===== config.mk =====
export PLATFORM = asap7
export DESIGN_NAME = mem_arbiter
export DESIGN_NICKNAME = d
export VERILOG_FILES = /design/src/rtl/mem_arbiter.sv
export SDC_FILE = /design/constraint.sdc
export NUM_CORES = 1
export LEC_CHECK = 0
export BUFFER_PORTS_ARGS = -buffer_cell BUFx2_ASAP7_75t_R
export CORE_ASPECT_RATIO = 2
export CORE_MARGIN = 1
export CORE_UTILIZATION = 47
export CORNER = BC
export DETAILED_ROUTE_END_ITERATION = 7
export PLACE_DENSITY_LB_ADDON = 0.25
export SYNTH_ARGS = -nofsm -noshare
export SYNTH_HDL_FRONTEND = slang
export SYNTH_SLANG_ARGS = --single-unit

===== constraint.sdc =====
# times in ps, capacitances in fF
create_clock -name clk -period 180 [get_ports clk]
set_clock_uncertainty 20 [all_clocks]
set_input_delay 27 -clock clk [delete_from_list [all_inputs] [get_ports clk]]
set_output_delay 27 -clock clk [all_outputs]
set_load 2 [all_outputs]

===== src/rtl/mem_arbiter.sv =====
// mem_arbiter: shares one single-port RAM between the fetch (read-only) and data ports,
// data has priority except when fetch has been passed over STARVE_MAX times in a row.
module mem_arbiter #(
   parameter int AW         = 12,
   parameter int DW         = 16,
   parameter int RD_LAT     = 1,
   parameter int STARVE_MAX = 4
) (
   input  logic          clk,
   input  logic          rst,
   input  logic          if_req,
   input  logic [AW-1:0] if_addr,
   input  logic          if_flush,
   output logic          if_gnt,
   output logic          if_rvalid,
   output logic [DW-1:0] if_rdata,
   input  logic          d_req,
   input  logic          d_we,
   input  logic [AW-1:0] d_addr,
   input  logic [DW-1:0] d_wdata,
   output logic          d_gnt,
   output logic          d_rvalid,
   output logic [DW-1:0] d_rdata,
   output logic          mem_en,
   output logic          mem_we,
   output logic [AW-1:0] mem_addr,
   output logic [DW-1:0] mem_wdata,
   input  logic [DW-1:0] mem_rdata,
   output logic          busy
);
   localparam int SW = $clog2(STARVE_MAX + 1);
   localparam int LW = 3;
   typedef enum logic [1:0] {IDLE, GRANT, WAIT, RESP} state_t;
   state_t        state_q, state_d;
   logic [SW-1:0] starve_q, starve_d;
   logic [LW-1:0] lat_q, lat_d;
   logic          owner_q, owner_d;
   logic          kill_q, kill_d;
   logic          if_gnt_q, if_gnt_d, d_gnt_q, d_gnt_d;
   logic          if_rvalid_q, if_rvalid_d, d_rvalid_q, d_rvalid_d;
   logic [DW-1:0] if_rdata_q, if_rdata_d, d_rdata_q, d_rdata_d;
   logic          mem_en_q, mem_en_d, mem_we_q, mem_we_d;
   logic [AW-1:0] mem_addr_q, mem_addr_d;
   logic [DW-1:0] mem_wdata_q, mem_wdata_d;
   logic          busy_q, busy_d;
   logic          arb, sel_if, sel_dp, rd_done;
   always_comb begin
      arb         = state_q == IDLE || state_q == RESP;
      sel_if      = arb && if_req && (!d_req || starve_q == SW'(STARVE_MAX));
      sel_dp      = arb && d_req && !sel_if;
      rd_done     = state_q == WAIT && lat_q == '0;
      mem_en_d    = sel_if || sel_dp;
      mem_we_d    = sel_dp && d_we;
      mem_addr_d  = sel_dp ? d_addr : sel_if ? if_addr : mem_addr_q;
      mem_wdata_d = sel_dp ? d_wdata : mem_wdata_q;
      if_gnt_d    = sel_if;
      d_gnt_d     = sel_dp;
      // owner_q: 1 = data port holds the current slot
      owner_d     = mem_en_d ? sel_dp : owner_q;
      state_d     = arb ? (mem_en_d ? GRANT : IDLE)
                  : state_q == GRANT ? (mem_we_q ? IDLE : WAIT)
                  : rd_done ? RESP : WAIT;
      lat_d       = state_q == GRANT ? LW'(RD_LAT - 1) : lat_q - LW'(state_q == WAIT);
      starve_d    = (sel_if || (arb && !if_req)) ? '0
                  : (sel_dp && starve_q != SW'(STARVE_MAX)) ? starve_q + SW'(1) : starve_q;
      // a flush landing on the final WAIT cycle must already suppress the pulse
      kill_d      = state_q == RESP ? 1'b0
                  : kill_q || (if_flush && !owner_q && (state_q == GRANT || state_q == WAIT));
      if_rvalid_d = rd_done && !owner_q && !kill_q && !if_flush;
      d_rvalid_d  = rd_done && owner_q;
      if_rdata_d  = if_rvalid_d ? mem_rdata : if_rdata_q;
      d_rdata_d   = d_rvalid_d ? mem_rdata : d_rdata_q;
      busy_d      = state_d != IDLE;
   end
   always_ff @(posedge clk or negedge rst) begin
      if (!rst) begin
         state_q     <= IDLE;
         starve_q    <= '0;
         lat_q       <= '0;
         owner_q     <= 1'b0;
         kill_q      <= 1'b0;
         if_gnt_q    <= 1'b0;
         d_gnt_q     <= 1'b0;
         if_rvalid_q <= 1'b0;
         d_rvalid_q  <= 1'b0;
         if_rdata_q  <= '0;
         d_rdata_q   <= '0;
         mem_en_q    <= 1'b0;
         mem_we_q    <= 1'b0;
         mem_addr_q  <= '0;
         mem_wdata_q <= '0;
         busy_q      <= 1'b0;
      end else begin
         state_q     <= state_d;
         starve_q    <= starve_d;
         lat_q       <= lat_d;
         owner_q     <= owner_d;
         kill_q      <= kill_d;
         if_gnt_q    <= if_gnt_d;
         d_gnt_q     <= d_gnt_d;
         if_rvalid_q <= if_rvalid_d;
         d_rvalid_q  <= d_rvalid_d;
         if_rdata_q  <= if_rdata_d;
         d_rdata_q   <= d_rdata_d;
         mem_en_q    <= mem_en_d;
         mem_we_q    <= mem_we_d;
         mem_addr_q  <= mem_addr_d;
         mem_wdata_q <= mem_wdata_d;
         busy_q      <= busy_d;
      end
   end
   assign if_gnt    = if_gnt_q;
   assign if_rvalid = if_rvalid_q;
   assign if_rdata  = if_rdata_q;
   assign d_gnt     = d_gnt_q;
   assign d_rvalid  = d_rvalid_q;
   assign d_rdata   = d_rdata_q;
   assign mem_en    = mem_en_q;
   assign mem_we    = mem_we_q;
   assign mem_addr  = mem_addr_q;
   assign mem_wdata = mem_wdata_q;
   assign busy      = busy_q;
endmodule

==> run metrics, run 1 <==
Congestion Overflow GR 0; via count of the first global-routing pass 4859; most common cell after layout, fill and taps aside BUFx2; violations in the final reports setup timing; share of synthesized cell area in full adder, half adder and majority cells 0%; data arrival time of the critical path 204 ps; Final Power 3.87 mW; net switching power of the design 1.43 mW; ys async rst share 100%; Die X 9.56 um; via count 4837; outcome complete, but fails checks; most frequently used flop master after synthesis DFFASRHQNx1; Worst path slowest cell DFFASRHQNx1; count of pins over their slew limit 0; number of nets with antenna violations after detailed routing 0; number of warnings issued by yosys 1; first-pass iteration count of the detailed router 4; clock tree from TritonCTS built; ratio of cells with drive above 1 in the final layout 52.7%; worst hold-check path type in -> reg; maximum clock frequency 5.26 GHz; # H-tree levels 3; total of flip-flops plus latches after synthesis 77; switching fraction of total power 37.0%; Filler Cells Inserted 504; highest cell delay on the worst timing path 45 ps; syn_area_per_cell 0.146 um^2; post-route DRC violation count 0; part of the Yosys area used for sequential elements 54.4%; clock edge transition at the registers on the reported setup and hold paths 19 ps; portion of total power attributed to sequential cells 30.6%; depth of the worst hold-timing path 5; Post-Syn Area 53.7 um^2; GR M3 Demand/Resource 24.9%; clock buffers created by TritonCTS 9; Starting Density 48.2%; number of ports placed on the die boundary 129; leakage component of the power 43.3 nW; number of violations reported at the end of detailed-routing iteration 0 86; fraction of power consumed by combinational cells 58.3%; routed vias/inst 5.61; area of the die 164 um^2; maximum number of pins on one net before global-route repair 50; max cap viols 0; total detailed-routing wirelength 1400 um; RD Place Congestion 0.527; post-DR wirelength/cell 1.62 um; post-route setup slack -10.3 ps; core area 111 um^2; cell count of the worst reg-to-reg path 6; Post-layout nets 809; Critical Path Source Type flop; clock buffer depth 2; GR M2 Demand/Resource 19.5%; setup repair after global routing missed its margin yes; Antenna Cells 0; simple-gate area share of the yosys netlist 16.5%; total global-route track usage 10.8%; first-pass GRT wire length 2250 um; area fraction in compound gates after synthesis 15.7%; Yosys cell types 36; Worst-Margin Slew 82.7 ps; Cells after Synth 368; clock latency on the worst-skew pair 47 ps; peak fanout along the critical path 17; Port Buffers 128; cell-by-cell trace of the critical path BUFx3 -> INVx3 -> OR5x1 -> BUFx6f -> INVx8 -> AO21x2; most frequent cells in the layout BUFx2 (268), INVx1 (87), DFFASRHQNx1 (77), TIEHIx1 (77), AO21x1 (46); number of endpoints failing setup at the final stage 62; Most Used Layer, Global Route M3; Internal Power 2.44 mW; classification of the worst setup path reg -> reg; minimum setup slack after placement -5.40 ps; type of destination of the critical path flop; Clk pwr share 11.1%; power density normalized to cell area 45300 nW/um^2; cell at the root of the clock tree BUFx4; CTS sink cnt 77; final period demand of the worst path 190 ps; dominant combinational cell family by area after synthesis simple AND/OR/NAND/NOR gates; peak supply drop 10.8 mV; DP HPWL 929 um; Die Ht 17.1 um; standard-cell row count 55; share of the synthesized netlist area taken by xor and xnor gates 1.25%; GRT M4 Usage 3.60%; Required @ worst endpoint 194 ps; share of the clock period used by the worst path 106%; layout-stage area growth over the synthesis result 59.1%; normalized max-slew margin 74.1%; total count of hold-check failures in the final report 0
==> worst max-delay path, delay by kind of cell, from the launching register on <==
kind                   cells  cell delay (ps)
AO/OA/AOI/OAI              1               18
flip-flops                 1               45
buffers and inverters      4               54
AND/OR/NAND/NOR            1               31
==> cells in the mapped netlist, drive strengths merged (3+ instances only) <==
| library cell | instances | area [um^2] |
|---|---|---|
| AND2 | 35 | 3.12 |
| AND3 | 22 | 1.92 |
| AND4 | 13 | 1.33 |
| AO21 | 54 | 4.83 |
| AO32 | 4 | 0.467 |
| AOI221 | 12 | 2.45 |
| BUF | 20 | 2.23 |
| DFFASRHQN | 77 | 29.2 |
| INV | 94 | 4.26 |
| NAND2 | 4 | 0.408 |
| NOR2 | 13 | 1.14 |
| OR3 | 3 | 0.262 |
==> routing by layer <==
layer  wire length [um]  vias up
M3                  800      378
M2                  388     2544
M1                    -     1839
M6                    0        0
M5                   64        0
M4                  145       76
M7                    0        -
==> layout make-up <==
type / count / area (um^2) / share of cell area, %
Tap cell: 110 / 3.21 / 3.76
Clock buffer: 11 / 1.33 / 1.55
Multi-Input combinational cell: 176 / 19.1 / 22.3
Sequential cell: 77 / 29.2 / 34.2
Tie cell: 77 / 3.37 / 3.94
Timing Repair Buffer: 312 / 24.5 / 28.6
Clock inverter: 5 / 0.394 / 0.461
Inverter: 94 / 4.36 / 5.11
==> kinds of logic (layout without fill, tap and decap cells) <==
| group | after synthesis | count (layout) |
|---|---|---|
| AO/OA/AOI/OAI | 76 | 76 |
| XOR/XNOR | 4 | 4 |
| buffers and inverters | 114 | 422 |
| flip-flops | 77 | 77 |
| other | 1 | 77 |
| AND/OR/NAND/NOR | 96 | 96 |
==> through the flow <==
stage                     cells  hold slack (ps)  cell area, um^2  setup TNS, ps  util [%]
after floorplan             444            -9.90             58.1           -422         -
after global placement      696             18.6             71.4          -22.0      64.1
after detailed placement    696             18.3             71.4          -50.5      64.1
after CTS                   858            0.791             84.2           -219      75.6
after global routing        862            0.490             85.4           -545      76.6
final                       862             1.81             85.4           -357      76.6
==> flip-flops by register name (all words and copies together) (netlist names) <==
name,flops
d_rdata,16
if_rdata,16
mem_wdata,16
mem_addr,12
lat_q,3
starve_q,3
state_q,2
busy,1
d_gnt,1
d_rvalid,1
if_gnt,1
if_rvalid,1
kill_q,1
mem_en,1
mem_we,1
owner_q,1
==> worst paths after layout <==
| kind | from | endpoint | slack [ps] |
|---|---|---|---|
| min | d_addr[10] | mem_addr[10] | 2 |
| max in group asynchronous | rst | if_rdata[10] | 87 |
| max | state_q[0] | if_rdata[11] | -10 |
| max reg2reg | state_q[0] | if_rdata[11] | -10 |
| min reg2reg | mem_addr[3] | mem_addr[3] | 26 |
| min in group asynchronous | rst | d_rdata[12] | 10 |
==> power groups by stage <==
stage	registers (mW)	logic [mW]	clock network (mW)
3_3_place_gp	1.20	1.97	0
4_1_cts	1.19	2.16	0.433
2_1_floorplan	1.20	1.48	0
6_report	1.18	2.25	0.430
3_5_place_dp	1.20	2.00	0
5_1_grt	1.20	2.34	0.452
==> timing repair <==
item | in CTS | in global routing
hold endpoints to repair | 143 | 0
setup endpoints to repair | 48 | 64
pin swaps | 21 | 6
cloned | 5 | 2
setup buffers | 1 | 2
hold buffers | 140 | 0
resized for setup | 18 | 21
No activity file was read; power rests on OpenSTA's default activity.
==> run 2: changes to the inputs <==
BUFFER_PORTS_ARGS = -buffer_cell BUFx4_ASAP7_75t_R   (was -buffer_cell BUFx2_ASAP7_75t_R)
==> run metrics, run 2 (synthesis results as in run 1) <==
share of the clock period used by the worst path 108%; Congestion Overflow GR 0; setup repair after global routing missed its margin yes; count of pins over their slew limit 0; peak supply drop 12.3 mV; Antenna Cells 0; Critical Path Source Type flop; number of ports placed on the die boundary 129; FF-to-FF End if_rdata[5]; ratio of cells with drive above 1 in the final layout 52.0%; Final Power 4.07 mW; cell-by-cell trace of the critical path BUFx3 -> INVx3 -> OR5x1 -> BUFx6f -> INVx8 -> AO21x2; # H-tree levels 3; Worst path slowest cell DFFASRHQNx1; most common cell after layout, fill and taps aside BUFx4; final period demand of the worst path 194 ps; setup_tns -562 ps; clock edge transition at the registers on the reported setup and hold paths 17 ps; violations in the final reports setup timing; total count of hold-check failures in the final report 0; maximum clock frequency 5.14 GHz; Critical R2R Launch state_q[0]; CTS sink cnt 77; layout-stage area growth over the synthesis result 64.4%; Post-layout nets 794; Starting Density 48.2%; cell count of the worst reg-to-reg path 6; area of the die 164 um^2; peak fanout along the critical path 17; clock buffer depth 2; post-DR wirelength/cell 1.71 um; number of placed instances with taps included 695; Worst Hold Slack 2.45 ps; total detailed-routing wirelength 1450 um; Port Buffers 128; Critical path origin state_q[0]; RD Place Congestion 0.553; clock tree from TritonCTS built; number of violations reported at the end of detailed-routing iteration 0 79; Critical Path Sink if_rdata[5]; max cap viols 0; highest cell delay on the worst timing path 47 ps; number of standard cells in the layout, taps in and fillers out 847; data arrival time of the critical path 208 ps; core area 111 um^2; type of destination of the critical path flop; power density normalized to cell area 46100 nW/um^2; worst hold-check path type in -> reg; most frequent cells in the layout BUFx4 (137), BUFx2 (125), INVx1 (87); Die X 9.56 um; number of nets with antenna violations after detailed routing 0; first-pass GRT wire length 2170 um; DP HPWL 952 um; total global-route track usage 10.6%; Die Ht 17.1 um; routed vias/inst 5.64; leakage component of the power 46.9 nW; classification of the worst setup path reg -> reg; via count of the first global-routing pass 4692; cell at the root of the clock tree BUFx4; maximum number of pins on one net before global-route repair 34; worst setup slack for register-to-register paths -14 ps; first-pass iteration count of the detailed router 3; normalized max-slew margin 63.4%; post-route DRC violation count 0; Required @ worst endpoint 194 ps; Filler Cells Inserted 493; clock latency on the worst-skew pair 47 ps; post-route setup slack -14.4 ps; standard-cell row count 55; minimum setup slack after placement -8.19 ps; number of endpoints failing setup at the final stage 63; outcome complete, but fails checks; via count 4781; Worst-Margin Slew 117 ps; clock buffers created by TritonCTS 9
run 2: worst max-delay path, delay by kind of cell (launching register included):
family | cells | cell delay (ps)
flops | 1 | 47
simple gates | 1 | 31
compound gates | 1 | 18
buf+inv | 4 | 57
run 2: how the worst min path moves through the flow:
stage / startpoint / end / slack, ps / depth (start not counted)
after floorplan: rst / busy / -10 / 0
after global placement: rst / d_rdata[12] / 19 / 1
after detailed placement: rst / d_rdata[12] / 19 / 1
after CTS: mem_rdata[14] / d_rdata[14] / 0.1 / 4
after global routing: mem_rdata[9] / d_rdata[9] / 0.2 / 4
final: mem_rdata[9] / d_rdata[9] / 2 / 4
run 2: through the flow:
step,instance area [um^2],utilization [%]
2_1_floorplan,58.1,-
3_3_place_gp,75.2,67.4
3_5_place_dp,75.2,67.4
4_1_cts,85.6,76.8
5_1_grt,88.3,79.2
6_report,88.3,79.2
run 2: where the power goes:
group	total, mW	switching [mW]	leakage, nW	internal, mW
combinational	2.46	1.08	36.9	1.38
clock	0.421	0.217	1.30	0.204
sequential	1.19	0.130	8.74	1.06
total	4.07	1.43	46.9	2.64
run 2: final cells by class:
class                   count  area, um^2  share of cell area, %
clock inverters             3       0.219                  0.248
multi-input cells         176        19.1                   21.6
tie cells                  77        3.37                   3.82
flip-flops and latches     77        29.2                   33.1
clock buffers              13        1.47                   1.67
well taps                 110        3.21                   3.63
inverters                  94        4.37                   4.96
repair buffers            297        27.3                   31.0
run 2: routing by layer:
| layer | GRT usage [%] | share of wire [%] | up-vias | wire length [um] |
|---|---|---|---|---|
| M1 | - | - | 1809 | - |
| M2 | 17.8 | 27 | 2560 | 399 |
| M3 | 24.6 | 57 | 332 | 831 |
| M4 | 4.03 | 9.7 | 80 | 141 |
| M5 | 4.72 | 5.4 | 0 | 78 |
| M6 | 0 | 0 | 0 | 0 |
| M7 | 0 | 0 | - | 0 |
run 2: timing repair:
item | 4_1_cts | 5_1_grt
cloned | 1 | 7
endpoints found under the setup margin | 49 | 67
pin swaps | 5 | 26
setup buffers | 1 | 5
resized for setup | 7 | 36
hold buffers | 115 | 7
endpoints found under the hold margin | 105 | 10
